===== src/rtl/cu_pkg.sv =====
// Shared definitions for the hardwired control unit: state encodings, opcodes,
// ALU function codes, mux selects and the control-bundle payload.
package cu_pkg;

  localparam int unsigned IR_W   = 16;
  localparam int unsigned OP_W   = 4;
  localparam int unsigned REG_W  = 2;
  localparam int unsigned FLAG_W = 4;
  localparam int unsigned FLAG_Z = 3;

  typedef enum logic [2:0] {
    S_RST = 3'd0,
    S_F0  = 3'd1,
    S_F1  = 3'd2,
    S_E0  = 3'd3,
    S_E1  = 3'd4
  } state_t;

  localparam logic [3:0] OP_LDI = 4'h0;
  localparam logic [3:0] OP_LD  = 4'h1;
  localparam logic [3:0] OP_ST  = 4'h2;
  localparam logic [3:0] OP_MOV = 4'h3;
  localparam logic [3:0] OP_ADD = 4'h4;
  localparam logic [3:0] OP_SUB = 4'h5;
  localparam logic [3:0] OP_AND = 4'h6;
  localparam logic [3:0] OP_OR  = 4'h7;
  localparam logic [3:0] OP_XOR = 4'h8;
  localparam logic [3:0] OP_NOT = 4'h9;
  localparam logic [3:0] OP_LSL = 4'hA;
  localparam logic [3:0] OP_LSR = 4'hB;
  localparam logic [3:0] OP_INC = 4'hC;
  localparam logic [3:0] OP_DEC = 4'hD;
  localparam logic [3:0] OP_BRA = 4'hE;
  localparam logic [3:0] OP_BCC = 4'hF;

  localparam logic [3:0] ALU_PASS_A = 4'b0000;
  localparam logic [3:0] ALU_NOT    = 4'b0010;
  localparam logic [3:0] ALU_ADD    = 4'b0100;
  localparam logic [3:0] ALU_SUB    = 4'b0101;
  localparam logic [3:0] ALU_AND    = 4'b0111;
  localparam logic [3:0] ALU_OR     = 4'b1000;
  localparam logic [3:0] ALU_XOR    = 4'b1010;
  localparam logic [3:0] ALU_LSL    = 4'b1011;
  localparam logic [3:0] ALU_LSR    = 4'b1100;

  localparam logic [1:0] MUX_ALU = 2'b00;
  localparam logic [1:0] MUX_MEM = 2'b01;
  localparam logic [1:0] MUX_IR  = 2'b10;

  localparam logic [1:0] FUN_CLEAR = 2'b00;
  localparam logic [1:0] FUN_LOAD  = 2'b01;
  localparam logic [1:0] FUN_DEC   = 2'b10;
  localparam logic [1:0] FUN_INC   = 2'b11;

  localparam logic [1:0] ARF_AR = 2'd0;
  localparam logic [1:0] ARF_PC = 2'd3;

  localparam logic [3:0] EN_NONE    = 4'b1111;
  localparam logic [3:0] EN_ALL     = 4'b0000;
  localparam logic [3:0] ARF_EN_PC  = 4'b1110;
  localparam logic [3:0] ARF_EN_AR  = 4'b1101;
  localparam logic [3:0] ARF_EN_RST = 4'b1000;

  localparam logic [2:0] RF_SEL_BASE = 3'd4;

  typedef struct packed {
    logic [2:0] rf_outa_sel;
    logic [2:0] rf_outb_sel;
    logic [1:0] rf_fun_sel;
    logic [3:0] rf_rsel;
    logic [3:0] rf_tsel;
    logic [3:0] alu_fun_sel;
    logic [1:0] arf_outc_sel;
    logic [1:0] arf_outd_sel;
    logic [1:0] arf_fun_sel;
    logic [3:0] arf_reg_sel;
    logic       ir_lh;
    logic       ir_enable;
    logic [1:0] ir_funsel;
    logic       mem_wr;
    logic       mem_cs;
    logic [1:0] mux_a_sel;
    logic [1:0] mux_b_sel;
    logic       mux_c_sel;
  } ctrl_t;

  // Idle bundle: nothing enabled, memory deselected, all selects zero.
  function automatic ctrl_t ctrl_default();
    ctrl_t c;
    c              = '0;
    c.rf_rsel      = EN_NONE;
    c.rf_tsel      = EN_NONE;
    c.arf_reg_sel  = EN_NONE;
    c.mem_cs       = 1'b1;
    c.mem_wr       = 1'b0;
    c.ir_enable    = 1'b0;
    return c;
  endfunction

  // Register field n (0..3) addresses Rn+1, which the RF reads at select 4+n.
  function automatic logic [2:0] rf_sel(input logic [REG_W-1:0] idx);
    return RF_SEL_BASE + 3'(idx);
  endfunction

  function automatic logic [3:0] rf_en(input logic [REG_W-1:0] idx);
    return ~(4'b0001 << idx);
  endfunction

  function automatic logic [3:0] alu_code(input logic [OP_W-1:0] op);
    logic [3:0] code;
    case (op)
      OP_ADD:  code = ALU_ADD;
      OP_SUB:  code = ALU_SUB;
      OP_AND:  code = ALU_AND;
      OP_OR:   code = ALU_OR;
      OP_XOR:  code = ALU_XOR;
      OP_NOT:  code = ALU_NOT;
      OP_LSL:  code = ALU_LSL;
      OP_LSR:  code = ALU_LSR;
      default: code = ALU_PASS_A;
    endcase
    return code;
  endfunction

endpackage


===== src/rtl/cu_decoder.sv =====
// Combinational output decode: maps the current state and instruction fields
// to the full datapath control bundle.
module cu_decoder
  import cu_pkg::*;
(
  input  state_t           state,
  input  logic [OP_W-1:0]  op,
  input  logic [REG_W-1:0] dst,
  input  logic [REG_W-1:0] src,
  input  logic             cond_ne,
  input  logic             z,
  output ctrl_t            ctrl
);

  logic branch_taken;

  // IR[11] picks BNE over BEQ.
  assign branch_taken = cond_ne ? ~z : z;

  always_comb begin
    ctrl = ctrl_default();
    case (state)
      S_RST: begin
        ctrl.rf_fun_sel  = FUN_CLEAR;
        ctrl.rf_rsel     = EN_ALL;
        ctrl.rf_tsel     = EN_ALL;
        ctrl.arf_fun_sel = FUN_CLEAR;
        ctrl.arf_reg_sel = ARF_EN_RST;
      end

      S_F0, S_F1: begin
        ctrl.arf_outd_sel = ARF_PC;
        ctrl.mem_cs       = 1'b0;
        ctrl.mem_wr       = 1'b0;
        ctrl.ir_enable    = 1'b1;
        ctrl.ir_funsel    = FUN_LOAD;
        ctrl.ir_lh        = (state == S_F1);
        ctrl.arf_reg_sel  = ARF_EN_PC;
        ctrl.arf_fun_sel  = FUN_INC;
      end

      S_E0: begin
        case (op)
          OP_LDI: begin
            ctrl.mux_a_sel  = MUX_IR;
            ctrl.rf_fun_sel = FUN_LOAD;
            ctrl.rf_rsel    = rf_en(dst);
          end
          OP_LD, OP_ST: begin
            ctrl.mux_b_sel   = MUX_IR;
            ctrl.arf_reg_sel = ARF_EN_AR;
            ctrl.arf_fun_sel = FUN_LOAD;
          end
          OP_MOV: begin
            ctrl.rf_outa_sel = rf_sel(src);
            ctrl.mux_c_sel   = 1'b1;
            ctrl.alu_fun_sel = ALU_PASS_A;
            ctrl.mux_a_sel   = MUX_ALU;
            ctrl.rf_fun_sel  = FUN_LOAD;
            ctrl.rf_rsel     = rf_en(dst);
          end
          OP_ADD, OP_SUB, OP_AND, OP_OR, OP_XOR: begin
            ctrl.rf_outa_sel = rf_sel(dst);
            ctrl.rf_outb_sel = rf_sel(src);
            ctrl.mux_c_sel   = 1'b1;
            ctrl.alu_fun_sel = alu_code(op);
            ctrl.mux_a_sel   = MUX_ALU;
            ctrl.rf_fun_sel  = FUN_LOAD;
            ctrl.rf_rsel     = rf_en(dst);
          end
          OP_NOT, OP_LSL, OP_LSR: begin
            ctrl.rf_outa_sel = rf_sel(src);
            ctrl.mux_c_sel   = 1'b1;
            ctrl.alu_fun_sel = alu_code(op);
            ctrl.mux_a_sel   = MUX_ALU;
            ctrl.rf_fun_sel  = FUN_LOAD;
            ctrl.rf_rsel     = rf_en(dst);
          end
          OP_INC, OP_DEC: begin
            ctrl.rf_fun_sel = (op == OP_INC) ? FUN_INC : FUN_DEC;
            ctrl.rf_rsel    = rf_en(dst);
          end
          OP_BRA: begin
            ctrl.mux_b_sel   = MUX_IR;
            ctrl.arf_reg_sel = ARF_EN_PC;
            ctrl.arf_fun_sel = FUN_LOAD;
          end
          OP_BCC: begin
            if (branch_taken) begin
              ctrl.mux_b_sel   = MUX_IR;
              ctrl.arf_reg_sel = ARF_EN_PC;
              ctrl.arf_fun_sel = FUN_LOAD;
            end
          end
          default: ;
        endcase
      end

      // Second execute cycle: memory access through AR.
      S_E1: begin
        if (op == OP_LD) begin
          ctrl.arf_outd_sel = ARF_AR;
          ctrl.mem_cs       = 1'b0;
          ctrl.mux_a_sel    = MUX_MEM;
          ctrl.rf_fun_sel   = FUN_LOAD;
          ctrl.rf_rsel      = rf_en(dst);
        end else if (op == OP_ST) begin
          ctrl.arf_outd_sel = ARF_AR;
          ctrl.rf_outa_sel  = rf_sel(src);
          ctrl.mux_c_sel    = 1'b1;
          ctrl.alu_fun_sel  = ALU_PASS_A;
          ctrl.mem_cs       = 1'b0;
          ctrl.mem_wr       = 1'b1;
        end
      end

      default: ;
    endcase
  end

endmodule


===== src/rtl/control_unit.sv =====
// Hardwired sequencer for the ALU_System datapath: two-byte fetch, then one
// or two execute cycles. Outputs are a combinational decode of the state.
module control_unit
  import cu_pkg::*;
(
  input  logic              Clock,
  input  logic              Reset,
  input  logic [IR_W-1:0]   IROut,
  input  logic [FLAG_W-1:0] ALUOutFlag,
  output logic [2:0]        RF_OutASel,
  output logic [2:0]        RF_OutBSel,
  output logic [1:0]        RF_FunSel,
  output logic [3:0]        RF_RSel,
  output logic [3:0]        RF_TSel,
  output logic [3:0]        ALU_FunSel,
  output logic [1:0]        ARF_OutCSel,
  output logic [1:0]        ARF_OutDSel,
  output logic [1:0]        ARF_FunSel,
  output logic [3:0]        ARF_RegSel,
  output logic              IR_LH,
  output logic              IR_Enable,
  output logic [1:0]        IR_Funsel,
  output logic              Mem_WR,
  output logic              Mem_CS,
  output logic [1:0]        MuxASel,
  output logic [1:0]        MuxBSel,
  output logic              MuxCSel,
  output logic [2:0]        State
);

  state_t          state;
  state_t          state_nxt;
  ctrl_t           ctrl;
  logic [OP_W-1:0] op;
  logic            unused_bits;

  assign op          = IROut[15:12];
  // The address byte goes straight to the datapath; C/N/O are never branched on.
  assign unused_bits = ^{IROut[7:0], ALUOutFlag[2:0]};

  always_ff @(posedge Clock or posedge Reset) begin
    if (Reset) state <= S_RST;
    else       state <= state_nxt;
  end

  always_comb begin
    state_nxt = state;
    case (state)
      S_RST:   state_nxt = S_F0;
      S_F0:    state_nxt = S_F1;
      S_F1:    state_nxt = S_E0;
      S_E0:    state_nxt = (op == OP_LD || op == OP_ST) ? S_E1 : S_F0;
      S_E1:    state_nxt = S_F0;
      default: state_nxt = S_RST;
    endcase
  end

  cu_decoder u_decoder (
    .state   (state),
    .op      (op),
    .dst     (IROut[11:10]),
    .src     (IROut[9:8]),
    .cond_ne (IROut[11]),
    .z       (ALUOutFlag[FLAG_Z]),
    .ctrl    (ctrl)
  );

  assign RF_OutASel  = ctrl.rf_outa_sel;
  assign RF_OutBSel  = ctrl.rf_outb_sel;
  assign RF_FunSel   = ctrl.rf_fun_sel;
  assign RF_RSel     = ctrl.rf_rsel;
  assign RF_TSel     = ctrl.rf_tsel;
  assign ALU_FunSel  = ctrl.alu_fun_sel;
  assign ARF_OutCSel = ctrl.arf_outc_sel;
  assign ARF_OutDSel = ctrl.arf_outd_sel;
  assign ARF_FunSel  = ctrl.arf_fun_sel;
  assign ARF_RegSel  = ctrl.arf_reg_sel;
  assign IR_LH       = ctrl.ir_lh;
  assign IR_Enable   = ctrl.ir_enable;
  assign IR_Funsel   = ctrl.ir_funsel;
  assign Mem_WR      = ctrl.mem_wr;
  assign Mem_CS      = ctrl.mem_cs;
  assign MuxASel     = ctrl.mux_a_sel;
  assign MuxBSel     = ctrl.mux_b_sel;
  assign MuxCSel     = ctrl.mux_c_sel;
  assign State       = state;

endmodule


===== config.mk =====
export PLATFORM = asap7
export DESIGN_NAME = control_unit
export DESIGN_NICKNAME = d
export VERILOG_FILES = /design/src/rtl/cu_pkg.sv /design/src/rtl/cu_decoder.sv /design/src/rtl/control_unit.sv
export SDC_FILE = /design/constraint.sdc
export NUM_CORES = 1
export LEC_CHECK = 0
export BUFFER_PORTS_ARGS = -buffer_cell BUFx2_ASAP7_75t_R
export CORE_ASPECT_RATIO = 1.4
export CORE_UTILIZATION = 44
export CORNER = BC
export DETAILED_ROUTE_END_ITERATION = 16
export HOLD_SLACK_MARGIN = 15.0
export PLACE_DENSITY = 0.92
export SETUP_SLACK_MARGIN = 40.0
export SLEW_MARGIN = 0
export SYNTH_ARGS = -nofsm -noshare
export SYNTH_HDL_FRONTEND = slang
export SYNTH_HIERARCHICAL = 1
export SYNTH_MINIMUM_KEEP_SIZE = 0
export SYNTH_SLANG_ARGS = --single-unit

===== constraint.sdc =====
# times in ps, capacitances in fF
create_clock -name Clock -period 250 [get_ports Clock]
set_clock_uncertainty 20 [all_clocks]
set_input_delay 50 -clock Clock [delete_from_list [all_inputs] [get_ports Clock]]
set_output_delay 50 -clock Clock [all_outputs]
set_load 0.5 [all_outputs]

==> flow_summary.ini, run 1 <==
[status]
outcome = complete, but fails checks
violations = negative setup slack

[setup_path]
reg2reg_slack_ps = 91
startpoint = State[0]$_DFF_PP0_
critPathArrivalTime_ps = 184
cp-end-kind = primary output
r2r-end = State[0]$_DFF_PP0_
slowest_stage = DFFASRHQNx1
r2r_cells = 4
r2r_start = State[0]$_DFF_PP0_
setup.worst_path.class = flop to primary output
cp-start-kind = flop
cp_data_required_time_ps = 180
crit_path_max_fanout = 4
path_cells = INVx2, NOR2x2, AND2x2, AO33x2, AO22x2, BUFx3
crit_path_max_incr_delay_ps = 45
endpoint = RF_OutASel[1]

[synth]
yosysWarnings = 33
yosys.area.top_type_share_pct = 9.35
async_reset_ff_share_pct = 100
synth_cells = 121
syn-cell-area_um2 = 12.5
ys_seq_elements = 3
synth_largest_area_cell = BUFx2
yosys-top-cells-area = BUFx2 9.3%, DFFASRHQNx1 9.1%, BUFx6f 8.2%
ys_seq_area_share_pct = 9.11
synthDistinctLibCells = 34
synth.avg_cell_area_um2 = 0.103
ys.flop_type = DFFASRHQNx1

[cells_and_area]
antennaDiodeCount = 0
area.sequential_um2 = 1.14
multi_input_area_um2 = 8.72
fin_cells = 226
layout_commonest_cell = BUFx3
post-route-util_pct = 68.9
drive_above_1_share_pct = 66.7
area_delta_synth_final_pct = 51.8
fill_cells = 160
fin_area_um2 = 18.9
final_cell_mix = 39 x BUFx3, 32 x BUFx2, 7 x AND2x2
largest_reg_flops = 3
nets = 203

[place]
place_congestion = 0.485
dpl.hpwl_um = 268
dpl_cell_area_um2 = 16.5
dp_cells = 208
io_buffers = 49

[detailed_routing]
drc = 0
wl_per_cell_um = 1.55
postRouteAntennaNets = 0
drt_iter0_markers = 38
first_pass_iters = 2
via_per_inst = 5.75
vias = 1299
wl_um = 351

[grt]
grt_pass1_vias = 1192
grt-ovfl-total = 0
grt_pass1_wl_um = 531
grt_max_degree = 11
groute.usage.overall_pct = 7.49

[floorplan]
initial_utilization_pct = 45.4
ios = 66
die_area_um2 = 54.0
die-width_um = 6.50
die_height_um = 8.30
core-area_um2 = 27.5
num_rows = 23

[timing]
hold_violations = 0
fin_crit_ps = 254
setup_viol = 5
slew_violations = 0
setup_ws_ps = -4.45
rsz0062_at_grt = yes
max_freq_mhz = 3930
fin_crit_sh_pct = 102
max-slew-margin-rel_pct = 90.0
worstMarginPinSlew_ps = 32.0
whs_ps = 16.8

[power_and_ir_drop]
vdd_ir_drop_max_uv = 10400
p_int_uw = 322
comb_power_share_pct = 87.9
sequentialPowerShare_pct = 6.2
leakagePower_uw = 0.0129
power.switching_uw = 200
swShare_pct = 38.3
pwr-share-clk_pct = 6.0
power.density_nw_per_um2 = 27600

[cts]
cts_buffer_depth = 2
numCtsBuffers = 3
htreeDepth = 1
cts_tree = done
clk_latency_ps = 26
clock-root-buffer = BUFx2
cts_sinks = 3
path_clk_slew_ps = 7

[hold_path]
holdCritPathClass = primary input to async pin

[flow_run]
cap_violations = 0
worst min path at each step:
stage	from	to	slack [ps]	cells after the start
6_report	Reset	State[2]$_DFF_PP0_	17	3
5_1_grt	Reset	State[1]$_DFF_PP0_	16	3
4_1_cts	Reset	State[0]$_DFF_PP0_	16	3
3_5_place_dp	State[2]$_DFF_PP0_	State[0]$_DFF_PP0_	35	1
3_3_place_gp	Reset	State[1]$_DFF_PP0_	34	2
2_1_floorplan	Reset	State[0]$_DFF_PP0_	21	1
synthesized netlist by cell type (all sizes together), types with 2 or more instances:
master      n
AO32        4
OR5         3
INV        14
OR3         3
AO21        3
AND2        9
OR4         6
NOR2        5
OR2         2
DFFASRHQN   3
AOI21       2
TIEHI       2
BUF        24
OA21        5
OAI21       3
NAND2       8
AND3       11
XOR2        3
AO22        4
logic make-up (layout without fill, tap and decap cells):
kind of cell | Yosys count | count (layout) | share of synthesized area, %
AOI/OAI and AO/OA | 24 | 24 | 23.0
DFF | 3 | 3 | 9.11
buffers and inverters | 38 | 91 | 23.6
and+or+nand+nor | 49 | 50 | 38.0
xor gates and xnor gates | 4 | 4 | 5.26
other | 3 | 8 | 1.05
layout make-up:
cell class / count / area share, %
Tie cell: 8 / 1.85
Inverter: 14 / 4.23
Multi-Input combinational cell: 78 / 46.0
Tap cell: 46 / 7.08
Sequential cell: 3 / 6.00
Clock buffer: 4 / 1.54
Timing Repair Buffer: 73 / 33.3
stage by stage:
| step | TNS [ps] | power, uW | worst slack, ps |
|---|---|---|---|
| 2_1_floorplan | 0 | 298 | 6.74 |
| 3_3_place_gp | 0 | 375 | 3.64 |
| 3_5_place_dp | 0 | 383 | 2.43 |
| 4_1_cts | 0 | 464 | 0.437 |
| 5_1_grt | -38.3 | 540 | -7.51 |
| 6_report | -17.9 | 522 | -4.45 |
power groups by stage:
stage               Clock [uW]  Combinational, uW  Sequential (uW)
floorplan                    0                263             35.0
global placement             0                344             31.2
detailed placement           0                352             31.3
CTS                       31.2                401             31.8
global route              32.1                476             32.4
finish                    31.2                459             32.1
metal layers:
| layer | wire length [um] | GRT usage, % | vias up |
|---|---|---|---|
| M2 | 101 | 13.2 | 637 |
| M5 | 13 | 2.37 | 0 |
| M3 | 186 | 16.7 | 129 |
| M4 | 49 | 3.76 | 22 |
| M7 | 0 | 0 | - |
| M6 | 0 | 0 | 0 |
| M1 | - | - | 511 |
timing repair:
action,in CTS,in global routing
resized for setup,20,19
endpoints found under the hold margin,3,0
pin swaps,9,11
setup buffers,7,5
endpoints found under the setup margin,35,36
gates cloned,0,1
hold buffers,1,0
worst max-delay path, delay by kind of cell, from the launching register on:
| family | cells | cell delay, ps |
|---|---|---|
| simple gates | 2 | 31 |
| buf+inv | 2 | 31 |
| flops | 1 | 45 |
| compound gates | 2 | 50 |
Note: power is estimated with default switching activity, not from simulation.
==> run 2: changes to the inputs <==
--- a/config.mk
+++ b/config.mk
@@ -6,12 +6,14 @@
 export NUM_CORES = 1
 export LEC_CHECK = 0
 export BUFFER_PORTS_ARGS = -buffer_cell BUFx2_ASAP7_75t_R
+export CELL_PAD_IN_SITES_DETAIL_PLACEMENT = 0
+export CELL_PAD_IN_SITES_GLOBAL_PLACEMENT = 1
 export CORE_ASPECT_RATIO = 1.4
-export CORE_UTILIZATION = 44
+export CORE_UTILIZATION = 30
 export CORNER = BC
 export DETAILED_ROUTE_END_ITERATION = 16
 export HOLD_SLACK_MARGIN = 15.0
-export PLACE_DENSITY = 0.92
+export PLACE_DENSITY = 0.91
 export SETUP_SLACK_MARGIN = 40.0
 export SLEW_MARGIN = 0
 export SYNTH_ARGS = -nofsm -noshare
==> run 2 against run 1 <==
Die area grew 33%. Global-route usage is 2.3 points lower. Core utilization fell by 21 points. Flip-flop and latch count did not move. Critical path type unchanged. Highest routed layer unchanged. Count of clock-buffer cells in the layout did not move. The run now ends clean. Setup slack better by 5.9 ps. Routed wire length is 14% lower.
==> flow_summary.ini, run 2 (synthesis gave the netlist of run 1 again) <==
[place]
dp_cells = 218
dpl.hpwl_um = 248
place_congestion = 0.490
io_buffers = 49

[cts]
clock-root-buffer = BUFx2
cts_sinks = 3
clk_latency_ps = 25
cts_tree = done
htreeDepth = 1
numCtsBuffers = 3
cts_buffer_depth = 2
path_clk_slew_ps = 7

[floorplan]
initial_utilization_pct = 31.7
die_area_um2 = 71.8
die-width_um = 7.45
die_height_um = 9.63
num_rows = 27
core-area_um2 = 39.4
ios = 66

[setup_path]
slowest_stage = DFFASRHQNx1
crit_buf_inv = 4
crit_path_max_incr_delay_ps = 44
cp_data_required_time_ps = 180
critPathArrivalTime_ps = 179
cp-start-kind = flop
setup.worst_path.class = flop to primary output
cp-end-kind = primary output
path_cells = INVx2, BUFx3, XOR2x2, NAND2x1, INVx2, OR2x2, BUFx2
path_delay_family = buffers and inverters
crit_path_max_fanout = 6
crit_top_cell = INVx2

[cells_and_area]
nets = 202
final_cell_mix = 40 x BUFx2, 33 x BUFx3, 9 x INVx1
drive_above_1_share_pct = 64.2
area_delta_synth_final_pct = 50.9
fin_cells = 233
largest_reg_flops = 3
fill_cells = 233
antennaDiodeCount = 0
post-route-util_pct = 47.9
layout_commonest_cell = BUFx2

[power_and_ir_drop]
power.density_nw_per_um2 = 24500
leakagePower_uw = 0.0125
vdd_ir_drop_max_uv = 10700

[timing]
fin_setup_tns_ps = 0
setup_viol = 0
hold_violations = 0
max_freq_mhz = 4020
worstMarginPinSlew_ps = 45.6
rsz0062_at_grt = yes
slew_violations = 0
max-slew-margin-rel_pct = 85.7
fin_crit_ps = 249
fin_crit_sh_pct = 99.4

[detailed_routing]
first_pass_iters = 2
postRouteAntennaNets = 0
via_per_inst = 5.38
drt_iter0_markers = 10
vias = 1253
wl_per_cell_um = 1.30
drc = 0
wl_um = 302

[hold_path]
holdCritPathClass = primary input to async pin

[flow_run]
cap_violations = 0

[grt]
grt_pass1_vias = 1218
grt_max_degree = 11
groute.usage.overall_pct = 5.22
grt-ovfl-total = 0
grt_pass1_wl_um = 501

[status]
outcome = complete, no violations
run 2: changes by cell type in the layout (fill, tap and decap cells not counted), moves of 2 or more:
cell / change
BUFx2: +8
INVx2: -2
INVx1: +3
BUFx6f: -3
BUFx3: -6
run 2: layer usage:
| metal | wire [um] | track usage [%] | up-vias |
|---|---|---|---|
| M1 | - | - | 506 |
| M2 | 126 | 12.1 | 647 |
| M3 | 136 | 9.98 | 83 |
| M5 | 11 | 1.60 | 0 |
| M6 | 0 | 0 | 0 |
| M4 | 27 | 1.57 | 17 |
| M7 | 0 | 0 | - |
run 2: path summary, 6_finish.rpt:
check | end | depth (start not counted) | slack (ps) | from
min in group Clock | State[2]$_DFF_PP0_ | 3 | 35 | IROut[15]
setup / recovery | ARF_FunSel[0] | 7 | 1 | State[1]$_DFF_PP0_
max in group asynchronous | State[1]$_DFF_PP0_ | 3 | 183 | Reset
hold / removal | State[0]$_DFF_PP0_ | 3 | 17 | Reset
setup reg to reg | State[0]$_DFF_PP0_ | 4 | 105 | State[0]$_DFF_PP0_
hold reg to reg | State[0]$_DFF_PP0_ | 1 | 37 | State[2]$_DFF_PP0_
run 2: worst min-delay path, stage by stage:
cell,delay (ps)
BUFx2,10
BUFx2,12
INVx1,9
run 2: area by class of cell:
type / count / area, um^2 / share of cell area (%)
Clock buffer: 4 / 0.292 / 1.55
Inverter: 14 / 0.744 / 3.95
Multi-Input combinational cell: 77 / 8.56 / 45.4
Sequential cell: 3 / 1.14 / 6.04
Tap cell: 54 / 1.57 / 8.36
Tie cell: 8 / 0.350 / 1.86
Timing Repair Buffer: 73 / 6.18 / 32.8
run 2: where the power goes:
part	total, uW	switching [uW]	internal [uW]	leakage [uW]
Combinational	400	166	234	0.0120
Clock	30.4	9.55	20.8	0.000174
Sequential	31.8	5.33	26.5	0.000340
run 2: stage by stage:
| stage | hold slack (ps) | setup WS [ps] | total power (uW) | instance area (um^2) |
|---|---|---|---|---|
| 4_1_cts | 16.4 | 0.635 | 462 | 18.6 |
| 3_3_place_gp | 34.8 | 3.53 | 384 | 16.9 |
| 6_report | 16.7 | 1.41 | 462 | 18.8 |
| 2_1_floorplan | 20.7 | 6.74 | 298 | 13.0 |
| 3_5_place_dp | 34.4 | 3.68 | 387 | 16.9 |
| 5_1_grt | 16.3 | -6.27 | 485 | 18.8 |
run 2: what timing repair did:
action                                  4_1_cts  5_1_grt
hold buffers                                  1        0
endpoints found under the hold margin         3        0
setup buffers                                 9        1
resized for setup                            23        3
endpoints found under the setup margin       36       36
pin swaps                                     8        7
==> run 3: changes to the inputs <==
--- a/config.mk
+++ b/config.mk
@@ -9,11 +9,11 @@
 export CELL_PAD_IN_SITES_DETAIL_PLACEMENT = 0
 export CELL_PAD_IN_SITES_GLOBAL_PLACEMENT = 1
 export CORE_ASPECT_RATIO = 1.4
-export CORE_UTILIZATION = 30
+export CORE_UTILIZATION = 27
 export CORNER = BC
 export DETAILED_ROUTE_END_ITERATION = 16
 export HOLD_SLACK_MARGIN = 15.0
-export PLACE_DENSITY = 0.91
+export PLACE_DENSITY = 0.88
 export SETUP_SLACK_MARGIN = 40.0
 export SLEW_MARGIN = 0
 export SYNTH_ARGS = -nofsm -noshare
==> constraint.sdc (replaced) <==
# times in ps, capacitances in fF
create_clock -name Clock -period 205 [get_ports Clock]
set_clock_uncertainty 20 [all_clocks]
set_input_delay 41 -clock Clock [delete_from_list [all_inputs] [get_ports Clock]]
set_output_delay 41 -clock Clock [all_outputs]
set_load 0.5 [all_outputs]
==> run 3 against run 2 <==
The run now ends with negative setup slack unresolved. Routed wire length up 8.6%. Sequential power is 21% higher. Count of clock-buffer cells in the layout did not move.
==> flow_summary.ini, run 3 (synthesis gave the netlist of run 1 again) <==
[cells_and_area]
drive_above_1_share_pct = 68.2
fill_cells = 251
area_delta_synth_final_pct = 68.8
fin_area_um2 = 21.1
layout_commonest_cell = BUFx3
antennaDiodeCount = 0
largest_reg_flops = 3
nets = 221
final_cell_mix = 61 x BUFx3, 27 x BUFx2, 8 x INVx1, 8 x BUFx6f, 7 x AND3x1

[timing]
slew_violations = 0
fin_crit_sh_pct = 117
fin_crit_ps = 241
rsz0062_at_grt = yes
max_freq_mhz = 4150
setup_ws_ps = -35.7
hold_violations = 0
worstMarginPinSlew_ps = 39.7
setup_viol = 36
max-slew-margin-rel_pct = 87.6

[status]
outcome = complete, but fails checks
violations = negative setup slack

[floorplan]
num_rows = 29
initial_utilization_pct = 28.1
die-width_um = 7.75
die_height_um = 10.0
ios = 66
die_area_um2 = 77.8
core-area_um2 = 44.4

[cts]
path_clk_slew_ps = 7
clk_latency_ps = 25
numCtsBuffers = 3
clock-root-buffer = BUFx2
cts_sinks = 3
htreeDepth = 1
cts_tree = done
cts_buffer_depth = 2

[detailed_routing]
drc = 0
drt_iter0_markers = 20
wl_per_cell_um = 1.28
first_pass_iters = 2
vias = 1319
via_per_inst = 5.15
wl_um = 328
postRouteAntennaNets = 0

[setup_path]
cp-end-kind = primary output
cp_data_required_time_ps = 144
path_cells = INVx2, NAND2x2, NOR2x2, AO33x2, AO22x2, BUFx3
cp-start-kind = flop
slowest_stage = DFFASRHQNx1
setup.worst_path.class = flop to primary output
critPathArrivalTime_ps = 180
crit_path_max_fanout = 6
crit_path_max_incr_delay_ps = 44

[place]
dpl.hpwl_um = 276
pre_cts_ws_ps = -22.2
dpl_cell_area_um2 = 18.4
io_buffers = 49
place_congestion = 0.485

[power_and_ir_drop]
power.switching_uw = 246
sequentialPowerShare_pct = 5.6
fin_total_pwr_uw = 693
pwr-share-clk_pct = 5.4
swShare_pct = 35.6
leakagePower_uw = 0.0147
power.density_nw_per_um2 = 32900
vdd_ir_drop_max_uv = 17000
comb_power_share_pct = 89.1
p_int_uw = 447

[grt]
grt_pass1_vias = 1313
grt_pass1_wl_um = 544
grt-ovfl-total = 0
grt_max_degree = 10
groute.usage.overall_pct = 5.19

[hold_path]
holdCritPathClass = primary input to async pin

[flow_run]
cap_violations = 0
-- run 3: through the flow --
step | util [%] | hold WS, ps | setup TNS (ps) | instances
floorplan | - | 11.7 | -114 | 126
detailed placement | 41.4 | 26.4 | -250 | 238
CTS | 46.7 | 19.7 | -802 | 253
global placement | 41.4 | 25.6 | -240 | 238
global route | 47.5 | 19.0 | -1029 | 256
finish | 47.5 | 19.6 | -836 | 256
-- run 3: power by group through the flow --
stage	combinational, uW	clock (uW)	sequential, uW
final	617	37.1	38.6
after detailed placement	470	0	38.3
after CTS	590	37.2	38.7
after global routing	648	39.0	38.8
after floorplan	341	0	42.7
after global placement	468	0	38.1
-- run 3: area by class of cell --
class | instances | area (um^2) | share of cell area (%)
multi-input cells | 77 | 8.68 | 41.2
repair buffers | 92 | 8.18 | 38.8
clock buffers | 4 | 0.292 | 1.38
flip-flops and latches | 3 | 1.14 | 5.40
tie cells | 8 | 0.350 | 1.66
inverters | 14 | 0.744 | 3.53
well taps | 58 | 1.69 | 8.03
-- run 3: timing repair --
action                     4_1_cts  5_1_grt
pin swaps                       15        6
resized for setup               42        2
hold endpoints to repair         3        0
setup buffers                    9        3
hold buffers                     2        0
setup endpoints to repair       39       39
-- run 3: worst paths after layout --
check,from,end,slack (ps),cells after the start
min in group Clock,IROut[15],State[2]$_DFF_PP0_,32,3
min reg2reg,State[2]$_DFF_PP0_,State[0]$_DFF_PP0_,35,1
max,State[0]$_DFF_PP0_,RF_OutASel[1],-36,6
max reg2reg,State[0]$_DFF_PP0_,State[0]$_DFF_PP0_,48,4
min,Reset,State[1]$_DFF_PP0_,20,4
max in group asynchronous,Reset,State[0]$_DFF_PP0_,135,4
-- run 3: worst max-delay path: cells and delay by family (launching register included) --
family	cells	cell delay, ps
flip-flops	1	44
AO/OA/AOI/OAI	2	51
buffers and inverters	2	27
AND/OR/NAND/NOR	2	30
-- run 3: per-layer routing --
layer	wire length, um	global-route usage, %
M2	114	10.8
M3	162	10.5
M4	38	1.99
M5	13	1.77
M6	0	0
M7	0	0
